**config.mk**
```make
export PLATFORM = ihp-sg13g2
export DESIGN_NAME = axi_10g_ethernet_0_tcp_conn_ctrl
export DESIGN_NICKNAME = d
export VERILOG_FILES = /design/src/rtl/axi_10g_ethernet_0_tcp_conn_ctrl.sv
export SDC_FILE = /design/constraint.sdc
export NUM_CORES = 1
export LEC_CHECK = 0
export ABC_CLOCK_PERIOD_IN_PS = 4250
export BUFFER_PORTS_ARGS = -buffer_cell sg13g2_buf_2
export CORE_MARGIN = 25
export CORE_UTILIZATION = 55
export DETAILED_ROUTE_END_ITERATION = 8
export PLACE_DENSITY = 0.8
export SETUP_SLACK_MARGIN = 0.05
export SLEW_MARGIN = 30
export SYNTH_ARGS = -nofsm -noshare
export SYNTH_HDL_FRONTEND = slang
export SYNTH_SLANG_ARGS = --single-unit
```
**constraint.sdc**
```tcl
create_clock -name aclk -period 4.25 [get_ports aclk]
set_input_delay 0.85 -clock aclk [delete_from_list [all_inputs] [get_ports aclk]]
set_output_delay 0.85 -clock aclk [all_outputs]
set_load 0.02 [all_outputs]
```
**src/rtl/axi_10g_ethernet_0_tcp_conn_ctrl.sv**
```systemverilog
// Passive-open TCP connection FSM for the single-port 10G TCP/IP core.
// Tracks local SEQ/ACK, IP identification and the peer address; issues one-cycle send requests.
module axi_10g_ethernet_0_tcp_conn_ctrl #(
  parameter logic [15:0] PORT           = 16'h0024,
  parameter int unsigned TIMEOUT_CYCLES = 156_250_000,
  parameter int unsigned MAX_RETRY      = 3
) (
  input  logic        aclk,
  input  logic        aresetn,
  input  logic        rx_seg_valid,
  input  logic [7:0]  rx_seg_flags,
  input  logic [31:0] rx_seg_seq,
  input  logic [31:0] rx_seg_ack,
  input  logic [15:0] rx_seg_len,
  input  logic [31:0] rx_src_ip,
  input  logic [47:0] rx_src_mac,
  input  logic [15:0] rx_src_port,
  input  logic [15:0] rx_dst_port,
  input  logic        seq_advance_valid,
  input  logic [15:0] seq_advance_len,
  input  logic        seq_number_link_new,
  input  logic        ip_identification_link_new,
  input  logic        tcp_link_done,
  output logic        send_syn_rcvd,
  output logic        send_fin_1,
  output logic        send_fin_2,
  output logic [31:0] tx_ip,
  output logic [47:0] tx_mac,
  output logic [15:0] tx_port,
  output logic [31:0] seq_number_local,
  output logic [31:0] ack_number_local,
  output logic [15:0] ip_identification,
  output logic        conn_established
);

  typedef enum logic [2:0] {
    LISTEN,
    SYN_RCVD,
    ESTABLISHED,
    CLOSE_WAIT,
    LAST_ACK
  } state_t;

  localparam logic [31:0] TIMER_LAST = 32'(TIMEOUT_CYCLES - 1);
  localparam logic [7:0]  RETRY_MAX  = 8'(MAX_RETRY);

  function automatic logic [31:0] bswap32(input logic [31:0] v);
    return {v[7:0], v[15:8], v[23:16], v[31:24]};
  endfunction

  state_t      state;
  logic [31:0] isn_cnt;
  logic [31:0] seq_h;
  logic [31:0] ack_h;
  logic [31:0] timer;
  logic [7:0]  retry;
  logic        busy;
  logic        id_prev;

  logic        f_fin, f_syn, f_rst, f_ack;
  logic        rx_hit, rst_evt, seg_ok, timing, expire;
  logic [31:0] rx_seq_h, rx_ack_h, seq_inc;
  logic        unused_flags;

  assign unused_flags = ^{rx_seg_flags[7:5], rx_seg_flags[3]};

  always_comb begin
    f_fin    = rx_seg_flags[0];
    f_syn    = rx_seg_flags[1];
    f_rst    = rx_seg_flags[2];
    f_ack    = rx_seg_flags[4];
    rx_seq_h = bswap32(rx_seg_seq);
    rx_ack_h = bswap32(rx_seg_ack);
    rx_hit   = rx_seg_valid && (rx_dst_port == PORT) &&
               ((state == LISTEN) || ((rx_src_ip == tx_ip) && (rx_src_port == tx_port)));
    // RST bypasses the busy drop so a reset peer cannot leave us stuck waiting on the generator
    rst_evt  = rx_hit && f_rst && (state != LISTEN);
    seg_ok   = rx_hit && !busy && !rst_evt;
    timing   = ((state == SYN_RCVD) || (state == LAST_ACK)) && !busy;
    expire   = timing && (timer == TIMER_LAST);
    seq_inc  = {31'd0, seq_number_link_new} +
               (((state == ESTABLISHED) && seq_advance_valid) ? {16'd0, seq_advance_len} : '0);
  end

  assign seq_number_local = bswap32(seq_h);
  assign ack_number_local = bswap32(ack_h);

  always_ff @(posedge aclk or negedge aresetn) begin
    if (!aresetn) begin
      state             <= LISTEN;
      isn_cnt           <= '0;
      seq_h             <= '0;
      ack_h             <= '0;
      timer             <= '0;
      retry             <= '0;
      busy              <= 1'b0;
      id_prev           <= 1'b0;
      send_syn_rcvd     <= 1'b0;
      send_fin_1        <= 1'b0;
      send_fin_2        <= 1'b0;
      tx_ip             <= '0;
      tx_mac            <= '0;
      tx_port           <= '0;
      ip_identification <= '0;
      conn_established  <= 1'b0;
    end else begin
      isn_cnt       <= isn_cnt + 32'd1;
      send_syn_rcvd <= 1'b0;
      send_fin_1    <= 1'b0;
      send_fin_2    <= 1'b0;
      id_prev       <= ip_identification_link_new;
      if (ip_identification_link_new && !id_prev)
        ip_identification <= ip_identification + 16'd1;
      if (tcp_link_done)
        busy <= 1'b0;
      seq_h <= seq_h + seq_inc;
      if (timing)
        timer <= timer + 32'd1;

      if (rst_evt) begin
        state            <= LISTEN;
        busy             <= 1'b0;
        retry            <= '0;
        timer            <= '0;
        conn_established <= 1'b0;
      end else begin
        case (state)
          LISTEN: begin
            if (seg_ok && f_syn && !f_ack) begin
              tx_ip         <= rx_src_ip;
              tx_mac        <= rx_src_mac;
              tx_port       <= rx_src_port;
              seq_h         <= isn_cnt;
              ack_h         <= rx_seq_h + 32'd1;
              send_syn_rcvd <= 1'b1;
              busy          <= 1'b1;
              timer         <= '0;
              retry         <= '0;
              state         <= SYN_RCVD;
            end
          end
          SYN_RCVD: begin
            if (seg_ok && f_ack && (rx_ack_h == seq_h)) begin
              state            <= ESTABLISHED;
              conn_established <= 1'b1;
              retry            <= '0;
              timer            <= '0;
            end else if (expire) begin
              if (retry == RETRY_MAX) begin
                state <= LISTEN;
                retry <= '0;
                timer <= '0;
              end else begin
                // Rewind the number the generator consumed for the SYN so the resend is identical
                seq_h         <= seq_h + seq_inc - 32'd1;
                send_syn_rcvd <= 1'b1;
                busy          <= 1'b1;
                timer         <= '0;
                retry         <= retry + 8'd1;
              end
            end
          end
          ESTABLISHED: begin
            if (seg_ok && (rx_seq_h == ack_h)) begin
              if (f_fin) begin
                ack_h            <= ack_h + {16'd0, rx_seg_len} + 32'd1;
                send_fin_1       <= 1'b1;
                busy             <= 1'b1;
                timer            <= '0;
                conn_established <= 1'b0;
                state            <= CLOSE_WAIT;
              end else begin
                ack_h <= ack_h + {16'd0, rx_seg_len};
              end
            end
          end
          CLOSE_WAIT: begin
            if (tcp_link_done) begin
              send_fin_2 <= 1'b1;
              busy       <= 1'b1;
              timer      <= '0;
              retry      <= '0;
              state      <= LAST_ACK;
            end
          end
          LAST_ACK: begin
            if (seg_ok && f_ack && (rx_ack_h == seq_h)) begin
              state <= LISTEN;
              retry <= '0;
              timer <= '0;
            end else if (expire) begin
              if (retry == RETRY_MAX) begin
                state <= LISTEN;
                retry <= '0;
                timer <= '0;
              end else begin
                seq_h      <= seq_h + seq_inc - 32'd1;
                send_fin_2 <= 1'b1;
                busy       <= 1'b1;
                timer      <= '0;
                retry      <= retry + 8'd1;
              end
            end
          end
          default: state <= LISTEN;
        endcase
      end
    end
  end

endmodule
```
==> impl_metrics.csv, run 1 <==
group,metric,value,unit
yosys,yosys.area.top_type,"dfrbpq_1",
floorplan,start_util,56.3,%
cts,clock-sinks,257,
setup_path,reg2reg_depth,14,
cts,htree_levels,3,
global_routing,overflow,0,
final_layout,layout_common_cells,"buf_2, dfrbpq_1, xor2_1",
cts,cts_resized,0,
final_layout,final_common_cell,"buf_2",
sta,min_period,3.37,ns
sta,setup_tns,0,ns
final_layout,area_delta_synth_final,13.3,%
floorplan,die_w,297,µm
hold_path,holdPathEnd,"ip_identification[12]",
drt,drt-initial-drc-count,1472,
yosys,syn_avg_cell_area,14.7,µm²
sta,hold_viol_final,0,
setup_path,reg2reg_slack,1.04,ns
sta,clock-skew-final,0.00815,ns
sta,worst_slack,0.877,ns
hold_path,min_path_cells,1,
setup_path,crit_required,4.41,ns
power_and_ir_drop,power.density,223,nW/µm²
drt,post_drt_via_cell_ratio,6.81,
drt,drc_errors,0,
yosys,ys_types,35,
cts,cts_root_buf,"buf_8",
job,maxCapViolCount,0,
cts,clk_path_buf_depth,3,
yosys,syn-cell-area,33500,µm²
final_layout,fin_nets,2805,
power_and_ir_drop,p_total,8480,µW
sta,slew_headroom,78.1,%
power_and_ir_drop,leakagePower,1.59,µW
drt,vias,17600,
floorplan,ios,403,
sta,fmax,296,MHz
sta,tightest_slew,0.548,ns
cts,cts_tree,"done",
global_routing,antenna_found_initial,0,
place,dp_slack,0.613,ns
sta,slew_violations,0,
yosys,synth.area.top_cells,"dfrbpq_1, xor2_1, mux2_1",
floorplan,num_rows,64,
yosys,ys_seq_area_share,37.6,%
final_layout,layout.cells.non_filler,2589,
setup_path,crit_fanout,8,
setup_path,critPathKind,"in2reg",
drt,wirelength,85.1,mm
yosys,synthCells,2280,
yosys,yosysTopAreaCellShare,37.6,%
floorplan,die-area,88100,µm²
final_layout,diodes,0,
global_routing,first_global_vias,17100,
sta,finalSetupViolations,0,
drt,final_antenna_net_count,0,
drt,post_drt_wl_per_cell,32.9,µm
setup_path,critPathSlowestCell,"and4_1",
yosys,ys_warn_count,1,
place,dp_hpwl,69.5,mm
yosys,ys_seq_elements,257,
hold_path,min_path_type,"reg2reg",
sta,finalCritPeriodShare,79.4,%
yosys,synth-main-ff-cell,"dfrbpq_1",
setup_path,r2r_start,"state[2]",
global_routing,grt_usage,12.3,%
yosys,synth_nets,2503,
place,numPortBuffers,398,
cts,cts_setup_buffers,0,
cts,cts_hold_buf,0,
cts,clk_pin_slew,0.02,ns
setup_path,startpoint_type,"primary input",
hold_path,hold_start,"ip_identification[12]",
drt,first_pass_iters,5,
cts,cts_made_buffers,42,
global_routing,grt_start_max_net_pins,9,
global_routing,grt_first_pass_wirelength,127,mm
floorplan,core-area,59600,µm²
final_layout,final_layout_size_suffix_gt1_share,18.0,%
setup_path,r2r_end,"seq_h[21]",
cts,clock_latency,0.31,ns
setup_path,critPathArrivalTime,3.54,ns
power_and_ir_drop,vdd_drop_max,4.39,mV
final_layout,fill_cells,2984,
setup_path,path_cells,"buf_2, nand2_1, nor2_2, buf_1, a21oi_1, nor4_2, a21o_1, or3_1, nand4_1, nor4_2, and4_1, buf_1, a21oi_1, o21ai_1, nand4_1",
status,outcome,"finished, final reports clean",
place,dp.cells,2538,
final_layout,fin_util,63.7,%
setup_path,slowest_delay,0.34,ns
place,gp_congestion,0.579,
floorplan,n_tap_cell,0,
sta,rsz0062_at_grt,"false",
setup_path,worst_setup_path_end_kind,"register",
sta,drv_fanout,0,
floorplan,die_y,297,µm
[registers in the layout (all words and copies together), names as in the netlist]
register           cells
tx_mac                48
ack_h                 32
isn_cnt               32
seq_h                 32
timer                 32
tx_ip                 32
ip_identification     16
tx_port               16
retry                  8
state                  3
busy                   1
conn_established       1
id_prev                1
send_fin_1             1
send_fin_2             1
send_syn_rcvd          1
[logic make-up (layout without fill, tap and decap cells)]
family / after synthesis / after routing / synth area share (%)
compound gates: 421 / 421 / 12.7
xor+xnor: 292 / 292 / 12.6
buf+inv: 368 / 677 / 8.28
flops: 257 / 257 / 37.6
mux: 115 / 115 / 6.23
simple gates: 827 / 827 / 22.6
[Yosys cell counts (17+ instances only)]
cell type	count
dfrbpq_1	257
buf_1	247
xor2_1	179
nor2_1	174
o21ai_1	172
nand2_1	170
a21oi_1	126
mux2_1	115
xnor2_1	113
nand3_1	88
inv_1	69
and2_1	62
nor4_1	57
nor3_1	47
nand4_1	45
a21o_1	43
a22oi_1	41
a221oi_1	37
or2_1	36
buf_2	34
nand2b_1	34
and3_1	27
and4_1	25
nor2b_1	17
[stage by stage]
step | hold WS [ns] | area [µm²]
finish | 0.291 | 38000
global route | 0.305 | 38000
CTS | 0.294 | 38000
detailed placement | 0.286 | 35900
global placement | 0.270 | 35900
floorplan | 0.260 | 33500
[how the worst max path moves through the flow]
stage | startpoint | depth (start not counted) | end
after floorplan | seq_advance_valid | 16 | seq_h[17]
after global placement | seq_advance_valid | 16 | seq_h[21]
after detailed placement | seq_advance_valid | 15 | seq_h[21]
after CTS | seq_advance_valid | 15 | seq_h[21]
after global routing | rx_seg_len[3] | 16 | ack_h[24]
final | seq_advance_valid | 15 | seq_h[21]
[area by class of cell]
type	instances	area, µm²	share of cell area (%)
Sequential cell	257	12600	33.2
Timing Repair Buffer	557	4770	12.6
Inverter	69	376	0.989
Multi-Input combinational cell	1655	18100	47.8
Clock inverter	1	5.44	0.0143
Clock buffer	50	2070	5.46
[report_power, final]
group          switching, µW  total (µW)  internal, µW
combinational           1500        2400           892
sequential               208        3770          3560
clock                    767        2320          1550
[worst max-delay path: cells and delay by family]
family,cells,cell delay (ns)
AND/OR/NAND/NOR,8,1.73
AO/OA/AOI/OAI,4,0.53
buffers and inverters,3,0.41
[metal layers]
metal / GRT usage, % / up-vias / wire length (µm)
Metal5: 0.0348 / - / 171
Metal3: 17.8 / 817 / 34700
Metal4: 0.747 / 12 / 5140
Metal1: - / 8539 / -
Metal2: 32.0 / 8253 / 45000
Power figures use the tool's default switching activity.
==> run 2, diff against run 1 <==
- ABC_CLOCK_PERIOD_IN_PS: 4250 -> 2900
- CORE_UTILIZATION: 55 -> 52
- PLACE_DENSITY: 0.8 -> 0.79
- clock period: 4.25 -> 2.9 ns (I/O delays scaled with it)
==> run 2 against run 1 <==
Final area rose by 2.7%; sequential share of layout area fell by 0.86 points; clock power rose by 47%; via count rose by 2.7%; core utilization fell by 2.0 points; cell count rose by 4.4%; flip-flop and latch count did not move; first-iteration DRC count fell by 3.7%; hold slack got worse by 0.0068 ns; critical path depth fell by 2; largest cell class unchanged; largest power group unchanged.
==> impl_metrics.csv, run 2 (synthesized netlist as in run 1, its figures left out) <==
group,metric,value,unit
final_layout,diodes,0,
hold_path,min_path_type,"reg2reg",
power_and_ir_drop,power.density,325,nW/µm²
place,gp_congestion,0.566,
drt,wirelength,86.8,mm
sta,tightest_slew,0.383,ns
setup_path,critPathArrivalTime,2.85,ns
setup_path,crit_fanout,7,
cts,cts_root_buf,"buf_8",
status,outcome,"finished, final reports clean",
sta,min_period,2.67,ns
setup_path,worst_setup_path_end_kind,"register",
place,dp.cells,2645,
global_routing,antenna_found_initial,0,
drt,final_antenna_net_count,0,
floorplan,ios,403,
global_routing,grt_start_max_net_pins,9,
global_routing,first_global_vias,17400,
final_layout,fin_nets,2920,
sta,rsz0062_at_grt,"true",
cts,clk_path_buf_depth,3,
global_routing,grt_first_pass_wirelength,129,mm
sta,hold_ws,0.284,ns
setup_path,crit_required,3.08,ns
sta,finalSetupViolations,0,
place,dp_slack,-0.0613,ns
cts,clock-sinks,257,
place,dp_hpwl,71.6,mm
drt,vias,18100,
final_layout,final_common_cell,"buf_2",
final_layout,area_delta_synth_final,16.3,%
setup_path,critPathKind,"reg2reg",
drt,first_pass_iters,5,
floorplan,die_w,304,µm
sta,slew_headroom,84.7,%
setup_path,startpoint_type,"register",
floorplan,core-area,63100,µm²
power_and_ir_drop,leakagePower,1.77,µW
sta,finalCritPeriodShare,92.1,%
final_layout,fin_util,61.8,%
floorplan,num_rows,66,
place,place_area,36800,µm²
final_layout,largest_register,"tx_mac",
sta,clock-skew-final,0.0135,ns
floorplan,start_util,53.1,%
final_layout,final_layout_size_suffix_gt1_share,18.6,%
drt,drc_errors,0,
final_layout,layout.cells.non_filler,2704,
drt,post_drt_via_cell_ratio,6.69,
floorplan,die_y,304,µm
sta,drv_fanout,0,
job,maxCapViolCount,0,
cts,clk_pin_slew,0.03,ns
sta,slew_violations,0,
place,numPortBuffers,398,
cts,clock_latency,0.31,ns
global_routing,overflow,0,
sta,hold_viol_final,0,
cts,cts_made_buffers,42,
drt,post_drt_wl_per_cell,32.1,µm
drt,drt-initial-drc-count,1418,
final_layout,layout_common_cells,"buf_2, dfrbpq_1, buf_1",
sta,worst_slack,0.228,ns
global_routing,grt_usage,11.8,%
final_layout,final_area,39000,µm²
power_and_ir_drop,vdd_drop_max,6.00,mV
floorplan,n_tap_cell,0,
sta,fmax,374,MHz
floorplan,die-area,92300,µm²
final_layout,largest_reg_flops,48,
cts,cts_tree,"done",
cts,htree_levels,3,
-- run 2: cell count changes in the layout (fill, tap and decap cells not counted), sizes merged --
cell	previous run	this run
buf	607	722
-- run 2: what timing repair did --
| action | 4_1_cts | 5_1_grt |
|---|---|---|
| endpoints found under the hold margin | 0 | 0 |
| setup endpoints to repair | 0 | 20 |
| setup buffers | 0 | 8 |
| resized for setup | 0 | 4 |
| hold buffers | 0 | 0 |
-- run 2: final timing paths --
path	start	end	slack [ns]	depth (start not counted)
setup / recovery	state[0]	seq_h[26]	0.23	13
hold / removal	isn_cnt[25]	isn_cnt[25]	0.28	1
setup reg to reg	state[0]	seq_h[26]	0.23	13
hold reg to reg	isn_cnt[25]	isn_cnt[25]	0.28	1
max in group asynchronous	aresetn	tx_mac[10]	1.43	5
min in group asynchronous	aresetn	isn_cnt[19]	0.73	2
-- run 2: where the power goes --
group | switching, µW | internal [µW]
Combinational | 2280 | 1460
Sequential | 301 | 5220
Clock | 1120 | 2270
-- run 2: metal layers --
layer | global-route usage [%] | routed length [µm]
Metal5 | 0 | 79
Metal4 | 0.751 | 5680
Metal3 | 16.9 | 34800
Metal2 | 31.2 | 46300
-- run 2: area by class of cell --
type / instances / area, µm²
inverters: 69 / 376
repair buffers: 672 / 5760
multi-input cells: 1655 / 18200
fillers: 3208 / 24100
flip-flops and latches: 257 / 12600
clock buffers: 50 / 2070
clock inverters: 1 / 5.44
-- run 2: through the flow --
stage | TNS (ns) | total power (µW)
after floorplan | 0 | 8040
after detailed placement | -0.441 | 9170
after global placement | -0.00580 | 9060
after global routing | 0 | 13200
final | 0 | 12600
after CTS | 0 | 12600
-- run 2: worst max-delay path: stages (launching register included) --
cell and delay [ns]:
dfrbpq_1 0.23, buf_1 0.18, xnor2_1 0.15, nor4_2 0.21, nand2_2 0.10, or4_1 0.31, nor4_2 0.16, nand4_1 0.24
nor4_2 0.19, nand4_1 0.24, buf_1 0.20, nor4_1 0.17, a21oi_1 0.07, o21ai_1 0.10
==> run 3, diff against run 2 <==
- ABC_CLOCK_PERIOD_IN_PS: 2900 -> 3330
- CORE_UTILIZATION: 52 -> 55
- PLACE_DENSITY: 0.79 -> 0.8
- clock period: 2.9 -> 3.33 ns (I/O delays scaled with it)
==> run 3 against run 2 <==
Wire length fell by 2.2%; core utilization rose by 2.2 points; critical endpoint is now retry[7]; first-iteration DRC count fell by 6.7%; sequential power fell by 13%; critical path depth did not move; register-to-register slack improved by 0.15 ns; combinational power fell by 17%; via count fell by 3.2%; hold slack improved by 0.0043 ns; global-route usage rose by 0.34 points; clock power fell by 13%; largest power group unchanged; total power fell by 14%.
==> impl_metrics.csv, run 3 (synthesized netlist as in run 1, its figures left out) <==
group,metric,value,unit
setup_path,critPathSlowestCell,"nor4_1",
setup_path,path_cells,"buf_2, xor2_1, nor4_1, nand4_1, nor4_1, o21ai_1, and2_1, and2_1, nor2_1, nor2_1, nor2_1, nand4_1, o21ai_1",
status,outcome,"finished, final reports clean",
final_layout,largest_reg_flops,48,
job,maxCapViolCount,0,
power_and_ir_drop,power.density,285,nW/µm²
final_layout,diodes,0,
global_routing,grt_first_pass_wirelength,126,mm
place,gp_congestion,0.578,
final_layout,area_delta_synth_final,13.8,%
sta,slew_headroom,80.4,%
final_layout,fin_nets,2826,
cts,cts_resized,0,
floorplan,ios,403,
place,numPortBuffers,398,
global_routing,first_global_vias,17100,
drt,first_pass_iters,5,
global_routing,antenna_found_initial,0,
sta,finalSetupViolations,0,
final_layout,final_area,38100,µm²
place,place_area,36000,µm²
setup_path,worst_setup_path_end_kind,"register",
drt,post_drt_via_cell_ratio,6.71,
cts,cts_made_buffers,42,
cts,clk_path_buf_depth,3,
drt,wirelength,84.9,mm
cts,clock_latency,0.31,ns
place,dp_hpwl,69.8,mm
cts,clk_pin_slew,0.03,ns
setup_path,reg2reg_slack,0.38,ns
place,dp_slack,0.0758,ns
floorplan,core-area,59600,µm²
floorplan,die-area,88100,µm²
drt,final_antenna_net_count,0,
cts,cts_root_buf,"buf_8",
global_routing,overflow,0,
cts,clock-sinks,257,
drt,drt-initial-drc-count,1323,
drt,vias,17500,
cts,cts_tree,"done",
setup_path,crit_top_cell,"nor2_1",
setup_path,cp_num_buf_inv,1,
global_routing,grt_usage,12.1,%
floorplan,die_w,297,µm
sta,worst_slack,0.349,ns
floorplan,num_rows,64,
final_layout,final_layout_size_suffix_gt1_share,18.1,%
final_layout,fin_util,64.0,%
setup_path,startpoint_type,"primary input",
final_layout,layout_common_cells,"buf_2, dfrbpq_1, xor2_1",
sta,slew_violations,0,
setup_path,path_delay_family,"simple AND/OR/NAND/NOR gates",
place,dp.cells,2559,
floorplan,start_util,56.3,%
cts,cts_hold_buf,0,
hold_path,min_path_type,"reg2reg",
drt,drc_errors,0,
global_routing,grt_start_max_net_pins,9,
final_layout,final_common_cell,"buf_2",
sta,finalCritPeriodShare,89.5,%
setup_path,crit_fanout,8,
setup_path,critPathKind,"in2reg",
sta,rsz0062_at_grt,"false",
floorplan,n_tap_cell,0,
power_and_ir_drop,leakagePower,1.58,µW
sta,drv_fanout,0,
floorplan,die_y,297,µm
sta,fmax,335,MHz
sta,min_period,2.98,ns
power_and_ir_drop,vdd_drop_max,7.11,mV
sta,hold_viol_final,0,
drt,post_drt_wl_per_cell,32.5,µm
cts,htree_levels,3,
sta,clock-skew-final,0.0163,ns
setup_path,slowest_delay,0.44,ns
setup_path,crit_required,3.50,ns
setup_path,critPathArrivalTime,3.15,ns
cts,cts_setup_buffers,0,
sta,setup_tns,0,ns
sta,tightest_slew,0.492,ns
final_layout,layout.cells.non_filler,2610,
final_layout,largest_register,"tx_mac",
run 3: cell types whose count changed in the layout (fill, tap and decap cells not counted), sizes merged:
cell / previous run / this run
buf: 722 / 628
run 3: report_power, final:
| part | internal [µW] | total [µW] | switching, µW |
|---|---|---|---|
| sequential | 4540 | 4800 | 260 |
| combinational | 1170 | 3110 | 1940 |
| clock | 1980 | 2950 | 973 |
run 3: cell type report:
class,instances,area [µm²]
clock buffer,50,2070
clock inverter,1,5.44
fill,2978,21400
inverter,69,376
multi-input combinational,1655,18100
sequential,257,12600
timing repair buffer,578,4930
run 3: worst paths after layout:
path	cells after the start	end	start
hold reg to reg	1	isn_cnt[25]	isn_cnt[25]
hold / removal	1	isn_cnt[25]	isn_cnt[25]
setup / recovery	13	retry[7]	rx_src_ip[16]
max in group asynchronous	5	timer[7]	aresetn
min in group asynchronous	2	timer[2]	aresetn
setup reg to reg	14	seq_h[17]	state[2]
run 3: metrics by stage:
step,total power (µW),hold WS (ns)
final,10900,0.288
after global placement,7780,0.271
after global routing,11300,0.304
after CTS,10800,0.290
after detailed placement,7870,0.282
after floorplan,7000,0.260
run 3: layer usage:
layer,wire [µm],up-vias,track usage [%]
Metal3,35100,794,17.8
Metal5,63,-,0
Metal1,-,8570,-
Metal4,4570,10,0.569
Metal2,45200,8145,31.7
